**config.mk**
```make
export PLATFORM = ihp-sg13g2
export DESIGN_NAME = spike_rate_encoder_flat
export DESIGN_NICKNAME = d
export VERILOG_FILES = /design/src/rtl/spike_rate_encoder_if.sv /design/src/rtl/spike_rate_encoder.sv /design/src/flat_wrapper.sv
export SDC_FILE = /design/constraint.sdc
export NUM_CORES = 1
export LEC_CHECK = 0
export BUFFER_PORTS_ARGS = -buffer_cell sg13g2_buf_2
export CORE_ASPECT_RATIO = 0.8
export CORE_MARGIN = 30
export CORE_UTILIZATION = 45
export CTS_CLUSTER_DIAMETER = 50
export CTS_CLUSTER_SIZE = 4
export DETAILED_ROUTE_END_ITERATION = 10
export HOLD_SLACK_MARGIN = 0.08
export PLACE_DENSITY = 0.67
export SLEW_MARGIN = 20
export SYNTH_ARGS = -nofsm -noshare
export SYNTH_HDL_FRONTEND = slang
export SYNTH_SLANG_ARGS = --single-unit
```
**constraint.sdc**
```tcl
create_clock -name clk -period 1.3 [get_ports clk]
set_input_delay 0.13 -clock clk [delete_from_list [all_inputs] [get_ports clk]]
set_output_delay 0.13 -clock clk [all_outputs]
set_load 0.05 [all_outputs]
```
**src/rtl/spike_rate_encoder_if.sv**
```systemverilog
// Sample-in / spike-train-out bundle for the rate encoder.
// The master side offers samples and observes spikes; the slave is the encoder.
interface spike_rate_encoder_if #(
    parameter int NUM_INPUTS = 4,
    parameter int DATA_WIDTH = 8
);
    logic                             in_valid;
    logic                             in_ready;
    logic [NUM_INPUTS*DATA_WIDTH-1:0] in_data;
    logic [NUM_INPUTS-1:0]            spike_out;
    logic                             spike_valid;
    logic                             busy;
    logic                             done;

    modport master (
        output in_valid, in_data,
        input  in_ready, spike_out, spike_valid, busy, done
    );

    modport slave (
        input  in_valid, in_data,
        output in_ready, spike_out, spike_valid, busy, done
    );
endinterface

```
**src/rtl/spike_rate_encoder.sv**
```systemverilog
// Deterministic phase-accumulator rate coder: one sample of intensities
// becomes NUM_TIMESTEPS cycles of per-channel spikes for the IF network.
module spike_rate_encoder #(
    parameter int NUM_INPUTS    = 4,
    parameter int DATA_WIDTH    = 8,
    parameter int NUM_TIMESTEPS = 16
) (
    input  logic                 clk,
    input  logic                 rst,
    input  logic                 clear,
    spike_rate_encoder_if.slave  bus
);
    localparam int TW = $clog2(NUM_TIMESTEPS + 1);

    typedef enum logic [1:0] {
        S_IDLE = 2'd0,
        S_RUN  = 2'd1,
        S_DONE = 2'd2
    } state_t;

    state_t                r_state;
    state_t                w_next;
    logic [DATA_WIDTH-1:0] r_acc [NUM_INPUTS];
    logic [DATA_WIDTH-1:0] r_int [NUM_INPUTS];
    logic [DATA_WIDTH:0]   w_sum [NUM_INPUTS];
    logic [TW-1:0]         r_tcnt;
    logic [NUM_INPUTS-1:0] r_spike;
    logic                  r_valid;
    logic                  r_done;
    logic                  w_last;

    assign w_last = (r_tcnt == TW'(NUM_TIMESTEPS - 1));

    // The carry out of each accumulator is that channel's spike.
    always_comb begin
        for (int i = 0; i < NUM_INPUTS; i++) begin
            w_sum[i] = {1'b0, r_acc[i]} + {1'b0, r_int[i]};
        end
    end

    always_ff @(posedge clk or negedge rst) begin
        if (!rst) r_state <= S_IDLE;
        else      r_state <= w_next;
    end

    always_comb begin
        w_next = r_state;
        unique case (r_state)
            S_IDLE:  if (bus.in_valid) w_next = S_RUN;
            S_RUN:   if (w_last) w_next = S_DONE;
            S_DONE:  w_next = S_IDLE;
            default: w_next = S_IDLE;
        endcase
        if (clear) w_next = S_IDLE;
    end

    always_ff @(posedge clk or negedge rst) begin
        if (!rst) begin
            for (int i = 0; i < NUM_INPUTS; i++) begin
                r_acc[i] <= '0;
                r_int[i] <= '0;
            end
            r_tcnt  <= '0;
            r_spike <= '0;
            r_valid <= 1'b0;
            r_done  <= 1'b0;
        end else if (clear) begin
            r_spike <= '0;
            r_valid <= 1'b0;
            r_done  <= 1'b0;
        end else begin
            r_done <= 1'b0;
            unique case (r_state)
                S_IDLE: begin
                    if (bus.in_valid) begin
                        for (int i = 0; i < NUM_INPUTS; i++) begin
                            r_int[i] <= bus.in_data[i*DATA_WIDTH +: DATA_WIDTH];
                            r_acc[i] <= '0;
                        end
                        r_tcnt <= '0;
                    end
                end
                S_RUN: begin
                    for (int i = 0; i < NUM_INPUTS; i++) begin
                        r_acc[i]   <= w_sum[i][DATA_WIDTH-1:0];
                        r_spike[i] <= w_sum[i][DATA_WIDTH];
                    end
                    r_valid <= 1'b1;
                    r_tcnt  <= r_tcnt + TW'(1);
                end
                S_DONE: begin
                    r_spike <= '0;
                    r_valid <= 1'b0;
                    r_done  <= 1'b1;
                end
                default: ;
            endcase
        end
    end

    assign bus.in_ready    = (r_state == S_IDLE);
    assign bus.busy        = (r_state != S_IDLE);
    assign bus.spike_out   = r_spike;
    assign bus.spike_valid = r_valid;
    assign bus.done        = r_done;
endmodule

```
**src/flat_wrapper.sv**
```systemverilog
// flat-port wrapper written by rule: the top's interface ports become plain ports
module spike_rate_encoder_flat 
#(
    parameter int NUM_INPUTS    = 4,
    parameter int DATA_WIDTH    = 8,
    parameter int NUM_TIMESTEPS = 16
)
  (clk, rst, clear, bus_in_valid, bus_in_data, bus_in_ready, bus_spike_out, bus_spike_valid, bus_busy, bus_done);
  spike_rate_encoder_if #(.NUM_INPUTS(NUM_INPUTS), .DATA_WIDTH(DATA_WIDTH)) bus_i ();
  input  logic clk;
  input  logic rst;
  input  logic clear;
  input wire logic [$bits(bus_i.in_valid)-1:0] bus_in_valid;
  input wire logic [$bits(bus_i.in_data)-1:0] bus_in_data;
  output wire logic [$bits(bus_i.in_ready)-1:0] bus_in_ready;
  output wire logic [$bits(bus_i.spike_out)-1:0] bus_spike_out;
  output wire logic [$bits(bus_i.spike_valid)-1:0] bus_spike_valid;
  output wire logic [$bits(bus_i.busy)-1:0] bus_busy;
  output wire logic [$bits(bus_i.done)-1:0] bus_done;
  assign bus_i.in_valid = bus_in_valid;
  assign bus_i.in_data = bus_in_data;
  assign bus_in_ready = bus_i.in_ready;
  assign bus_spike_out = bus_i.spike_out;
  assign bus_spike_valid = bus_i.spike_valid;
  assign bus_busy = bus_i.busy;
  assign bus_done = bus_i.done;
  spike_rate_encoder #(.NUM_INPUTS(NUM_INPUTS), .DATA_WIDTH(DATA_WIDTH), .NUM_TIMESTEPS(NUM_TIMESTEPS)) u_core (.clk(clk), .rst(rst), .clear(clear), .bus(bus_i));
endmodule
```
Word level (Yosys, flattened, before mapping)

Index checks and enable logic that the tools add are counted.

Register bits after elaboration: 77
Input port bits: 36
Output and inout bits: 8
Logic and storage cells: 46

Add/subtract/negate cells: 5
Eq/ne operators: 6
Muxes and demuxes: 14
Bitwise gates (word level): 1
Reduce and logical (&&, ||, !) cells: 7

Operators by type and width:

| operator                                                               | number |
|---|---|
| 32-bit one-hot mux with 2 select lines                                 | 1 |
| 8-bit by 8-bit adder with 9-bit output                                 | 4 |
| 32-bit 2-to-1 mux                                                      | 1 |
| 5-bit one-hot mux with 2 select lines                                  | 1 |
| 4-bit one-hot mux with 2 select lines                                  | 1 |
| 2-bit 2-to-1 mux                                                       | 3 |
| 3-bit AND reduction                                                    | 2 |
| 5-bit by 1-bit adder with 5-bit output (second input constant)         | 1 |
| 5-bit by 4-bit equality test with 1-bit output (second input constant) | 1 |
| 5-bit 2-to-1 mux                                                       | 1 |
| 4-bit 2-to-1 mux                                                       | 1 |
| 2-bit one-hot mux with 2 select lines                                  | 1 |
| 2-bit nonzero test                                                     | 2 |
| 1-bit 2-to-1 mux                                                       | 3 |
| 3-bit by 2-bit != test with 1-bit output (second input constant)       | 1 |
| 3-bit != test (second input constant)                                  | 1 |
| 3-bit nonzero test                                                     | 1 |
| 2-bit by 1-bit equality test with 1-bit output (second input constant) | 1 |
| 2-bit equality test (second input constant)                            | 1 |
| 2-bit logical NOT                                                      | 1 |
| 2-bit != test (second input constant)                                  | 1 |
| 1-bit one-hot mux with 2 select lines                                  | 1 |
| 2-bit AND reduction                                                    | 1 |
| 1-bit inverter                                                         | 1 |

Logic depth before layout (Yosys ltp)

Gate-level depths: netlist of the first run.

Depth in word-level cells: 4
Gate-level depth with buffers: 8
Depth with buffers taken out: 7

Worst setup path after synthesis of the first run

Ideal clock, no wire load.

Path type: flip-flop to flip-flop
From: register u_core.r_state[1]
To: register u_core.r_int[22] (netlist name)
Arrival time: 1.326 ns
Required time: 1.178 ns
Path slack: -0.148 ns
Stages on the path, launching flop included: 7
Path buffers: 2
Period minus slack after synthesis: 1.448 ns
Path through: dfrbpq_1 -> or2_1 -> inv_1 -> nand3b_1 -> buf_1 -> buf_1 -> mux2_1

Word-level cells in the longest chain between the ends: 2

RTL lines:

| element                              | line                     | text |
|---|---|---|
| from (decl)                          | spike_rate_encoder.sv:21 | `state_t r_state;` |
| from (signal assigned)               | spike_rate_encoder.sv:43 | `else r_state <= w_next;` |
| 2-bit logical NOT                    | --                       |  |
| via bus_in_ready                     | flat_wrapper.sv:15       | `output wire logic [$bits(bus_i.in_ready)-1:0] bus_in_ready;` |
| 3-bit AND reduction (no source line) | --                       |  |
| to (signal, indexed assignment)      | spike_rate_encoder.sv:77 | `r_int[i] <= bus.in_data[i*DATA_WIDTH +: DATA_WIDTH];` |
| to (decl)                            | spike_rate_encoder.sv:24 | `logic [DATA_WIDTH-1:0] r_int [NUM_INPUTS];` |

The timed path passes the listed nets, and every way through them passes these cells.
A chain may end at the register's enable or synchronous reset.

Worst setup path after layout of the first run

From: register u_core.r_int[0] (netlist name)
To: register u_core.r_acc[5] (netlist name)

Word-level cells in the longest chain between the ends: 2

RTL lines:

| element                                | line                     | text |
|---|---|---|
| 8-bit by 8-bit adder with 9-bit output | spike_rate_encoder.sv:37 | `w_sum[i] = {1'b0, r_acc[i]} + {1'b0, r_int[i]};` |
| 32-bit one-hot mux with 2 select lines | spike_rate_encoder.sv:73 | `unique case (r_state)` |
| to (signal, indexed assignment)        | spike_rate_encoder.sv:85 | `r_acc[i] <= w_sum[i][DATA_WIDTH-1:0];` |
| to (decl)                              | spike_rate_encoder.sv:23 | `logic [DATA_WIDTH-1:0] r_acc [NUM_INPUTS];` |

No other way between the ends.

==> results.txt, run 1 <==
DRC viols: 0
Slew headroom: 90.1%
initial antenna violation count: 0
filler instances: 978
Sink Count: 77
busiest grt layer: Metal2
num rows: 32
GR Util Metal4: 0%
startpoint type of the worst setup path: flip-flop
Horiz. Die Dim: 212 µm
Max VDD drop: 0.0214 V
final worst setup slack: -0.000506 ns
min Tclk post-route: 1.30 ns
DRT antenna net count: 0
Finish-stage setup viols: 1
Mapped Avg Cell Area: 15.7 µm²
# Taps: 0
grt Metal3 use: 9.67%
FF-to-FF End: u_core.r_acc[5]$_DFFE_PN0P_
TritonCTS Buffers: 17
share of layout cells above drive strength 1: 15.1%
Fin Hold WS: 0.122 ns
FF-to-FF Start: u_core.r_int[0]$_DFFE_PN0P_
max-fanout violation count: 1
HP Class: input port to flip-flop
largest net degree at the start of global routing: 17
total grt overflow: 0
mean routed wirelength per cell: 23.7 µm
Synth Register Bits: 77
Synth Cell Area: 8340 µm²
hpwl dp: 12000 µm
post-route insts no fill: 682
Core Footprint: 18300 µm²
skew final: 0.00581 ns
MaxCap Viol Count: 0
R2R depth: 8
Pins Over Slew Limit: 0
fmax: 769 MHz
Final Hold Viols: 0
PortBufs: 43
synth top area cells: dfrbpq_1 (45%), mux2_1 (8.3%), nand2_1 (5.8%), o21ai_1 (5.3%), a21oi_1 (3.3%)
static leakage: 568 nW
Required @ worst endpoint: 1.46 ns
Worst-Skew Late Latency: 0.29 ns
ant diodes: 0
leading area contributor after synthesis: dfrbpq_1
root buf cell: buf_8
Iter 0 DRT Violations: 146
die area: 38600 µm²
total power: 9.29 mW
total iterations of the first detailed-routing run: 4
Synth cell types: 30
synth warn: 1
Final nets: 717
CTS Buffer Depth: 2
Least-Margin Pin Slew: 0.248 ns
share of the synthesized area in the top cell type: 45.2%
worst hold start: clear
Hold Path End: u_core.bus.spike_valid$_DFFE_PN0P_
Final period util: 100%
post-synthesis cell count: 533
Critical Path Fanout Max: 3
vias in the first global route: 4336
crit path DAT: 1.46 ns
DIE HEIGHT: 182 µm
r2r setup slk: -0.0005 ns
CTS tree: built
Metal2 usage: 13.4%
vias per inst: 6.07
Area Overhead vs Synth: 26.0%
run status: finished with violations
vias: 4143
TNS Setup: -0.000506 ns
total wire length: 16200 µm
Top Ports: 44
Worst-path clk slew: 0.03 ns
failing checks: max-fanout violations, negative setup slack
Worst Hold Path Cells: 3
Tot GR Track Use: 5.68%
Placed Cells: 614
CP Capture Type: flip-flop
H-Tree Level Count: 4
Multi-input gate area: 4190 µm²
P per Cell Area: 884 nW/µm²
first-pass GRT wire length: 26000 µm
Crit Path Category: flip-flop to flip-flop
starting density of the core: 45.5%
GPL Wtd Cong: 0.492
Seq/Total Area, Yosys: 45.2%
register area: 3790 µm²
Util after Layout: 57.3%
RSZ-0062 raised after global routing: yes
Post-Syn Nets: 569
what timing repair did:
action / 4_1_cts / 5_1_grt
gates resized for setup: 2 / 17
setup buffers: 3 / 12
gates cloned: 0 / 0
endpoints found under the hold margin: 35 / 0
pin swaps: 7 / 35
setup endpoints to repair: 5 / 15
hold buffers: 33 / 0
per-stage QoR:
stage,setup slack [ns],cell area [µm²]
after floorplan,0.0464,8350
after global placement,0.0662,9030
after detailed placement,-0.0351,9030
after CTS,0.0125,10400
after global routing,-0.0787,10500
final,-0.000506,10500
cells in the final DEF, fill, tap and decap left out:
cell type	count
nor4_1	1
nand4_1	19
dfrbpq_1	66
or2_1	17
a221oi_1	10
dfrbpq_2	11
nand2_1	66
buf_8	3
nor2b_1	8
mux2_1	38
nor2_1	26
nand3b_1	6
and4_1	1
or2_2	2
buf_16	16
a21oi_1	27
a21o_1	15
xor2_1	5
buf_1	66
and3_1	3
inv_2	1
o21ai_1	49
nand2b_1	19
nor2_2	1
inv_1	28
nor3_1	9
nand2_2	1
and2_1	19
nor4_2	2
a21oi_2	5
nand3_1	11
xnor2_1	15
a22oi_1	11
or3_1	11
dlygate4sd3_1	33
buf_2	61
layer usage:
layer   share of wire, %  wire [µm]  up-vias
Metal5              0.12         20        -
Metal4               2.9        464        2
Metal2                52       8340     1867
Metal1                 -          -     2200
Metal3                45       7360       74
power breakdown:
group | total [mW] | switching, mW | internal, mW
clock | 2.63 | 0.784 | 1.85
combinational | 2.15 | 1.08 | 1.06
sequential | 4.51 | 0.454 | 4.06
total | 9.29 | 2.32 | 6.97
kinds of logic (layout without fill, tap and decap cells):
kind of cell    count (synthesis)  after routing  synth area share (%)
compound gates                117            117                  14.4
xor+xnor                       20             20                  3.48
flops                          77             77                  45.2
buf+inv                        59            208                  4.85
mux                            38             38                  8.26
simple gates                  222            222                  23.8
worst max path at each step:
stage	from	end	cells after the start
finish	u_core.r_int[0]$_DFFE_PN0P_	u_core.r_acc[5]$_DFFE_PN0P_	8
global route	u_core.r_acc[25]$_DFFE_PN0P_	u_core.r_acc[29]$_DFFE_PN0P_	7
CTS	u_core.r_acc[1]$_DFFE_PN0P_	u_core.r_acc[5]$_DFFE_PN0P_	8
detailed placement	u_core.r_acc[0]$_DFFE_PN0P_	u_core.r_acc[6]$_DFFE_PN0P_	9
global placement	u_core.r_acc[1]$_DFFE_PN0P_	u_core.r_acc[7]$_DFFE_PN0P_	8
floorplan	u_core.r_state[1]$_DFFE_PN0P_	u_core.r_int[22]$_DFFE_PN0P_	6
area by class of cell:
| class | count | share of cell area, % |
|---|---|---|
| Timing Repair Buffer | 162 | 15.4 |
| Clock buffer | 17 | 7.13 |
| Multi-Input combinational cell | 397 | 39.9 |
| Sequential cell | 77 | 36.1 |
| Inverter | 26 | 1.36 |
| Clock inverter | 3 | 0.155 |
critical path, stage by stage (launching register included):
cell      delay [ns]
dfrbpq_1        0.19
nand3_1         0.13
a221oi_1        0.18
buf_2           0.13
a21oi_2         0.07
a21oi_2         0.11
xnor2_1         0.15
a21oi_1         0.11
o21ai_1         0.11
synthesized netlist by cell type:
cell / instances
and4_1: 1
nor2b_1: 8
nand3_1: 11
inv_1: 26
nand2_1: 67
nand2b_1: 19
o21ai_1: 49
or3_1: 11
a21oi_1: 30
buf_4: 2
xor2_1: 5
or2_1: 18
or2_2: 1
a21oi_2: 2
buf_1: 26
a22oi_1: 11
xnor2_1: 15
mux2_1: 38
a221oi_1: 10
and3_1: 3
nor3_1: 9
a21o_1: 15
and2_1: 19
nand4_1: 19
nor4_1: 1
buf_2: 5
nand3b_1: 6
nor4_2: 2
nor2_1: 27
dfrbpq_1: 77
registers in the layout, summed over array words and instances, names as in the netlist:
name                    flops
u_core.r_acc               32
u_core.r_tcnt               5
u_core.bus.spike_out        4
u_core.r_int               32
u_core.r_state              2
u_core.bus.spike_valid      1
u_core.bus.done             1
(Power assumes the default switching activity.)
==> inputs of run 2 (changes only) <==
--- a/config.mk
+++ b/config.mk
@@ -5,15 +5,14 @@
 export SDC_FILE = /design/constraint.sdc
 export NUM_CORES = 1
 export LEC_CHECK = 0
-export BUFFER_PORTS_ARGS = -buffer_cell sg13g2_buf_2
 export CORE_ASPECT_RATIO = 0.8
 export CORE_MARGIN = 30
 export CORE_UTILIZATION = 45
 export CTS_CLUSTER_DIAMETER = 50
 export CTS_CLUSTER_SIZE = 4
 export DETAILED_ROUTE_END_ITERATION = 10
+export DONT_BUFFER_PORTS = 1
 export HOLD_SLACK_MARGIN = 0.08
-export PLACE_DENSITY = 0.67
 export SLEW_MARGIN = 20
 export SYNTH_ARGS = -nofsm -noshare
 export SYNTH_HDL_FRONTEND = slang
==> results.txt, run 2 (synthesized netlist as in run 1, its figures left out) <==
filler instances: 975 (was 978)
R2R depth: 7 (was 8)
grt Metal3 use: 9.16% (was 9.67%)
DRC viols: 0 (unchanged)
Finish-stage setup viols: 0 (was 1)
DRT antenna net count: 0 (unchanged)
HP Class: input port to flip-flop (unchanged)
worst hold start: bus_in_valid (was clear)
MaxCap Viol Count: 0 (unchanged)
Metal2 usage: 13.4% (about the same)
Pins Over Slew Limit: 0 (unchanged)
GR Util Metal4: 0% (unchanged)
TritonCTS Buffers: 17 (unchanged)
Top Registers: u_core.r_acc: 32 flops, u_core.r_int: 32 flops, u_core.r_tcnt: 5 flops (unchanged)
first-pass GRT wire length: 25100 µm (was 26000 µm)
commonest non-fill, non-tap cells in the layout: nand2_1 (66), buf_1 (63), dfrbpq_1 (63) (was nand2_1 (66), buf_1 (66), dfrbpq_1 (66))
startpoint type of the worst setup path: flip-flop (unchanged)
vias: 3937 (was 4143)
Required @ worst endpoint: 1.48 ns (was 1.46 ns)
min Tclk post-route: 1.28 ns (was 1.30 ns)
GPL Wtd Cong: 0.500 (was 0.492)
Tot GR Track Use: 5.54% (was 5.68%)
Final period util: 98.7% (was 100%)
Crit Path Category: flip-flop to flip-flop (unchanged)
DIE HEIGHT: 182 µm (unchanged)
post-route Metal2 wirelength: 8320 µm (was 8340 µm)
run status: finished with violations (unchanged)
crit path DAT: 1.46 ns (about the same)
power share of the sequential group: 49.2% (was 48.6%)
vias in the first global route: 4007 (was 4336)
Slew headroom: 65.6% (was 90.1%)
skew final: 0.00661 ns (was 0.00581 ns)
static leakage: 589 nW (was 568 nW)
beginning of the critical path: u_core.r_acc[25]$_DFFE_PN0P_ (was u_core.r_int[0]$_DFFE_PN0P_)
Critical Path Fanout Max: 4 (was 3)
failing checks: max-fanout violations (was max-fanout violations, negative setup slack)
max-fanout violation count: 3 (was 1)
hpwl dp: 11300 µm (was 12000 µm)
Metal4 wire len: 300 µm (was 464 µm)
initial antenna violation count: 0 (unchanged)
Pint: 6.93 mW (was 6.97 mW)
Final Hold Viols: 0 (unchanged)
busiest grt layer: Metal2 (unchanged)
Horiz. Die Dim: 212 µm (unchanged)
P per Cell Area: 913 nW/µm² (was 884 nW/µm²)
share of layout cells above drive strength 1: 9.67% (was 15.1%)
largest net degree at the start of global routing: 78 (was 17)
r2r setup slk: 0.02 ns (was -0.0005 ns)
ant diodes: 0 (unchanged)
Worst-path clk slew: 0.03 ns (about the same)
die area: 38600 µm² (unchanged)
TNS Setup: 0 ns (was -0.000506 ns)
Max VDD drop: 0.0108 V (was 0.0214 V)
mean routed wirelength per cell: 25.0 µm (was 23.7 µm)
total iterations of the first detailed-routing run: 4 (unchanged)
CTS tree: built (unchanged)
Multi-input gate area: 4220 µm² (was 4190 µm²)
# Taps: 0 (unchanged)
PortBufs: 0 (was 43)
Iter 0 DRT Violations: 199 (was 146)
net switching power: 2.30 mW (was 2.32 mW)
H-Tree Level Count: 4 (unchanged)
Sw Ratio: 24.9% (was 25.0%)
vias per inst: 6.24 (was 6.07)
Area Overhead vs Synth: 21.2% (was 26.0%)
Comb pwr share: 22.3% (was 23.1%)
Least-Margin Pin Slew: 0.862 ns (was 0.248 ns)
Worst-Skew Late Latency: 0.30 ns (was 0.29 ns)
register area: 3800 µm² (was 3790 µm²)
RSZ-0062 raised after global routing: yes (unchanged)
FF-to-FF End: u_core.r_acc[29]$_DFFE_PN0P_ (was u_core.r_acc[5]$_DFFE_PN0P_)
DR WL Metal3: 7150 µm (was 7360 µm)
Core Footprint: 18300 µm² (unchanged)
CP Capture Type: flip-flop (unchanged)
starting density of the core: 45.5% (unchanged)
FF-to-FF Start: u_core.r_acc[25]$_DFFE_PN0P_ (was u_core.r_int[0]$_DFFE_PN0P_)
fmax: 779 MHz (was 769 MHz)
Clock power frac: 28.4% (was 28.3%)
Worst setup endpoint: u_core.r_acc[29]$_DFFE_PN0P_ (was u_core.r_acc[5]$_DFFE_PN0P_)
CTS Buffer Depth: 2 (unchanged)
Top Ports: 44 (unchanged)
total grt overflow: 0 (unchanged)
Sink Count: 77 (unchanged)
root buf cell: buf_8 (unchanged)
commonest non-fill, non-tap cell in the layout: nand2_1
num rows: 32 (unchanged)
total wire length: 15800 µm (was 16200 µm)
Final nets: 666 (was 717)
total power: 9.23 mW (was 9.29 mW)
-- run 2: changes by cell type in the layout (fill, tap and decap cells not counted), sizes merged --
cell	before	now
buf	146	94
dlygate4sd3	33	34
-- run 2: per-stage QoR --
| stage | area [µm²] | hold WS, ns | cells | setup WS, ns | utilization [%] |
|---|---|---|---|---|---|
| 6_report | 10100 | 0.186 | 631 | 0.0163 | 55.1 |
| 3_5_place_dp | 8530 | 0.199 | 558 | -0.0311 | 46.5 |
| 3_3_place_gp | 8530 | 0.195 | 558 | 0.0390 | 46.5 |
| 5_1_grt | 10100 | 0.175 | 631 | -0.0676 | 55.1 |
| 2_1_floorplan | 8350 | 0.227 | 533 | 0.0464 | - |
| 4_1_cts | 9870 | -0.0260 | 614 | -0.00300 | 53.8 |
-- run 2: how the worst min path moves through the flow --
stage	depth (start not counted)	slack, ns	to
6_report	3	0.19	u_core.r_int[24]$_DFFE_PN0P_
5_1_grt	3	0.17	u_core.r_int[27]$_DFFE_PN0P_
3_3_place_gp	1	0.20	u_core.bus.spike_valid$_DFFE_PN0P_
2_1_floorplan	0	0.23	u_core.bus.done$_DFF_PN0_
3_5_place_dp	1	0.20	u_core.bus.spike_valid$_DFFE_PN0P_
4_1_cts	0	-0.03	u_core.r_int[12]$_DFFE_PN0P_
-- run 2: cell type report --
type,count,area share [%]
multi-input combinational,397,41.7
sequential,77,37.5
timing repair buffer,111,11.7
clock buffer,17,7.41
inverter,26,1.42
clock inverter,3,0.161
-- run 2: repair_timing --
action                                  in CTS  in global routing
endpoints found under the setup margin       5                 16
setup buffers                                3                 16
hold buffers                                33                  2
hold endpoints to repair                   114                 50
pin swaps                                    4                 43
gates resized for setup                      2                 24
-- run 2: worst max-delay path, stage by stage, from the launching register on --
cell and delay (ns):
dfrbpq_2 0.20, nand3_1 0.11, a221oi_1 0.19, o21ai_1 0.16, a21o_1 0.18, xnor2_1 0.11
o21ai_1 0.10, a21o_1 0.12
-- run 2: power groups by stage --
stage	clock [mW]	sequential (mW)	combinational, mW
4_1_cts	2.67	4.52	1.91
2_1_floorplan	0	4.36	1.54
5_1_grt	2.76	4.62	2.29
6_report	2.62	4.55	2.06
3_3_place_gp	0	4.51	1.74
3_5_place_dp	0	4.54	1.80
-- run 2: per-layer routing --
layer	part of all wire [%]	up-vias
Metal1	-	2100
Metal5	0	-
Metal3	45	64
Metal4	1.9	0
Metal2	53	1773
==> inputs of run 3 (changes only) <==
--- a/config.mk
+++ b/config.mk
@@ -5,8 +5,7 @@
 export SDC_FILE = /design/constraint.sdc
 export NUM_CORES = 1
 export LEC_CHECK = 0
-export CORE_ASPECT_RATIO = 0.8
-export CORE_MARGIN = 30
+export CORE_ASPECT_RATIO = 1.25
 export CORE_UTILIZATION = 45
 export CTS_CLUSTER_DIAMETER = 50
 export CTS_CLUSTER_SIZE = 4
==> results.txt, run 3 (synthesized netlist as in run 1, its figures left out) <==
crit path DAT: 1.44 ns (was 1.46 ns)
Final Hold Viols: 77 (was 0)
Worst-path clk slew: 0.03 ns (about the same)
PortBufs: 0 (unchanged)
largest net degree at the start of global routing: 78 (unchanged)
total power: 9.15 mW (was 9.23 mW)
P per Cell Area: 914 nW/µm² (was 913 nW/µm²)
CP top delay family: simple AND/OR/NAND/NOR gates (was compound AO/OA/AOI/OAI gates)
CTS tree: built (unchanged)
Required @ worst endpoint: 1.47 ns (was 1.48 ns)
CP max stage cell: dfrbpq_2 (unchanged)
R2R depth: 8 (was 7)
TritonCTS Buffers: 17 (unchanged)
vias in the first global route: 3868 (was 4007)
mean routed wirelength per cell: 23.9 µm (was 25.0 µm)
Max VDD drop: 0.0151 V (was 0.0108 V)
root buf cell: buf_8 (unchanged)
filler instances: 950 (was 975)
vias per inst: 6.26 (was 6.24)
Final period util: 97.1% (was 98.7%)
Hold-fix buffers, CTS: 33 (unchanged)
commonest non-fill, non-tap cell in the layout: nand2_1 (unchanged)
Tot GR Track Use: 7.14% (was 5.54%)
HP Class: input port to asynchronous set/reset pin (was input port to flip-flop)
share of layout cells above drive strength 1: 8.64% (was 9.67%)
hpwl dp: 10700 µm (was 11300 µm)
Least-Margin Pin Slew: 0.281 ns (was 0.862 ns)
Worst-Skew Late Latency: 0.31 ns (was 0.30 ns)
Area Overhead vs Synth: 19.9% (was 21.2%)
Slew headroom: 88.8% (was 65.6%)
net switching power: 2.24 mW (was 2.30 mW)
DRT antenna net count: 0 (unchanged)
Final nets: 660 (was 666)
Horiz. Die Dim: 157 µm (was 212 µm)
fmax: 792 MHz (was 779 MHz)
initial antenna violation count: 0 (unchanged)
DIE HEIGHT: 187 µm (was 182 µm)
startpoint type of the worst setup path: flip-flop (unchanged)
max-fanout violation count: 1 (was 3)
power share of the sequential group: 49.5% (was 49.2%)
Pint: 6.91 mW (was 6.93 mW)
min Tclk post-route: 1.26 ns (was 1.28 ns)
Fin Hold WS: -0.0640 ns (was 0.186 ns)
Critical Path Fanout Max: 4 (unchanged)
failing checks: negative hold slack, max-fanout violations (was max-fanout violations)
slowest stage delay, CP: 0.20 ns (about the same)
ant diodes: 0 (unchanged)
starting density of the core: 46.6% (was 45.5%)
GPL Wtd Cong: 0.484 (was 0.500)
Core Footprint: 17900 µm² (was 18300 µm²)
CTS Buffer Depth: 2 (unchanged)
RSZ-0062 raised after global routing: yes (unchanged)
vias: 3911 (was 3937)
Sink Count: 77 (unchanged)
run status: finished with violations (unchanged)
# Taps: 0 (unchanged)
crit path buf inv count: 1 (was 0)
Crit Path Category: flip-flop to flip-flop (unchanged)
skew final: 0.0135 ns (was 0.00661 ns)
die area: 29400 µm² (was 38600 µm²)
Top Registers: u_core.r_acc: 32 flops, u_core.r_int: 32 flops, u_core.r_tcnt: 5 flops (unchanged)
first-pass GRT wire length: 24300 µm (was 25100 µm)
Comb pwr share: 21.6% (was 22.3%)
total grt overflow: 0 (unchanged)
commonest non-fill, non-tap cells in the layout: nand2_1 (67), dfrbpq_1 (66), buf_1 (57) (was nand2_1 (66), buf_1 (63), dfrbpq_1 (63))
total wire length: 15000 µm (was 15800 µm)
Iter 0 DRT Violations: 183 (was 199)
num rows: 39 (was 32)
CP Capture Type: flip-flop (unchanged)
Finish-stage setup viols: 0 (unchanged)
Clock power frac: 28.8% (was 28.4%)
total iterations of the first detailed-routing run: 4 (unchanged)
Top Ports: 44 (unchanged)
static leakage: 566 nW (was 589 nW)
Worst path depth: 8 (was 7)
crit path cell chain: nand3_1 > a221oi_1 > buf_2 > or2_1 > a22oi_1 > nor4_2 > mux2_1 > nand4_1 (was nand3_1 > a221oi_1 > o21ai_1 > a21o_1 > xnor2_1 > o21ai_1 > a21o_1)
Pins Over Slew Limit: 0 (unchanged)
MaxCap Viol Count: 0 (unchanged)
Sw Ratio: 24.5% (was 24.9%)
H-Tree Level Count: 4 (unchanged)
pre-CTS WS: -0.0138 ns (was -0.0311 ns)
final worst setup slack: 0.0372 ns (was 0.0163 ns)
DRC viols: 0 (unchanged)
-- run 3: changes by cell type in the layout (fill, tap and decap cells not counted), sizes merged --
cell / previous run / this run
buf: 94 / 89
dlygate4sd3: 34 / 33
-- run 3: power groups by stage --
stage / Clock, mW / Combinational [mW] / Sequential, mW
after floorplan: 0 / 1.54 / 4.36
after global placement: 0 / 1.76 / 4.51
after detailed placement: 0 / 1.82 / 4.53
after CTS: 2.68 / 1.89 / 4.52
after global routing: 2.76 / 2.20 / 4.61
final: 2.64 / 1.98 / 4.53
-- run 3: cell type report --
cell class / instances / area, µm² / share of cell area, %
Clock inverter: 3 / 16.3 / 0.163
Timing Repair Buffer: 105 / 1110 / 11.1
Clock buffer: 17 / 749 / 7.49
Inverter: 26 / 143 / 1.43
Sequential cell: 77 / 3790 / 37.9
Multi-Input combinational cell: 397 / 4190 / 41.9
-- run 3: worst reg2reg max path: stages (launching register included) --
cell and delay [ns]:
dfrbpq_2 0.20, nand3_1 0.11, a221oi_1 0.16, buf_2 0.12
or2_1 0.07, a22oi_1 0.09, nor4_2 0.16, mux2_1 0.19
nand4_1 0.04
-- run 3: worst paths after layout --
check	start	endpoint	slack [ns]
max	u_core.r_acc[1]$_DFFE_PN0P_	u_core.r_acc[7]$_DFFE_PN0P_	0.04
min	rst	u_core.r_int[3]$_DFFE_PN0P_	-0.06
max reg2reg	u_core.r_acc[1]$_DFFE_PN0P_	u_core.r_acc[7]$_DFFE_PN0P_	0.04
min reg2reg	u_core.r_acc[25]$_DFFE_PN0P_	u_core.r_acc[25]$_DFFE_PN0P_	0.30
max in group asynchronous	rst	u_core.r_acc[5]$_DFFE_PN0P_	1.29
min in group clk	bus_in_valid	u_core.r_state[0]$_DFFE_PN0P_	0.10
-- run 3: repair_timing --
action | 4_1_cts | 5_1_grt
pin swaps | 4 | 35
endpoints found under the hold margin | 114 | 77
setup buffers | 1 | 12
setup endpoints to repair | 2 | 16
resized for setup | 0 | 19
-- run 3: stage by stage --
stage / instance area [µm²] / util (%) / std cells / TNS, ns
3_5_place_dp: 8550 / 47.8 / 559 / -0.0138
4_1_cts: 9870 / 55.1 / 613 / 0
6_report: 10000 / 55.9 / 625 / 0
2_1_floorplan: 8350 / - / 533 / 0
5_1_grt: 10000 / 55.9 / 625 / -0.379
3_3_place_gp: 8550 / 47.8 / 559 / 0
-- run 3: routing by layer --
metal | track usage (%) | up-vias | wire, µm
Metal1 | - | 2089 | -
Metal2 | 18.6 | 1745 | 8390
Metal3 | 10.6 | 75 | 6230
Metal4 | 0 | 2 | 344
Metal5 | 0 | - | 3
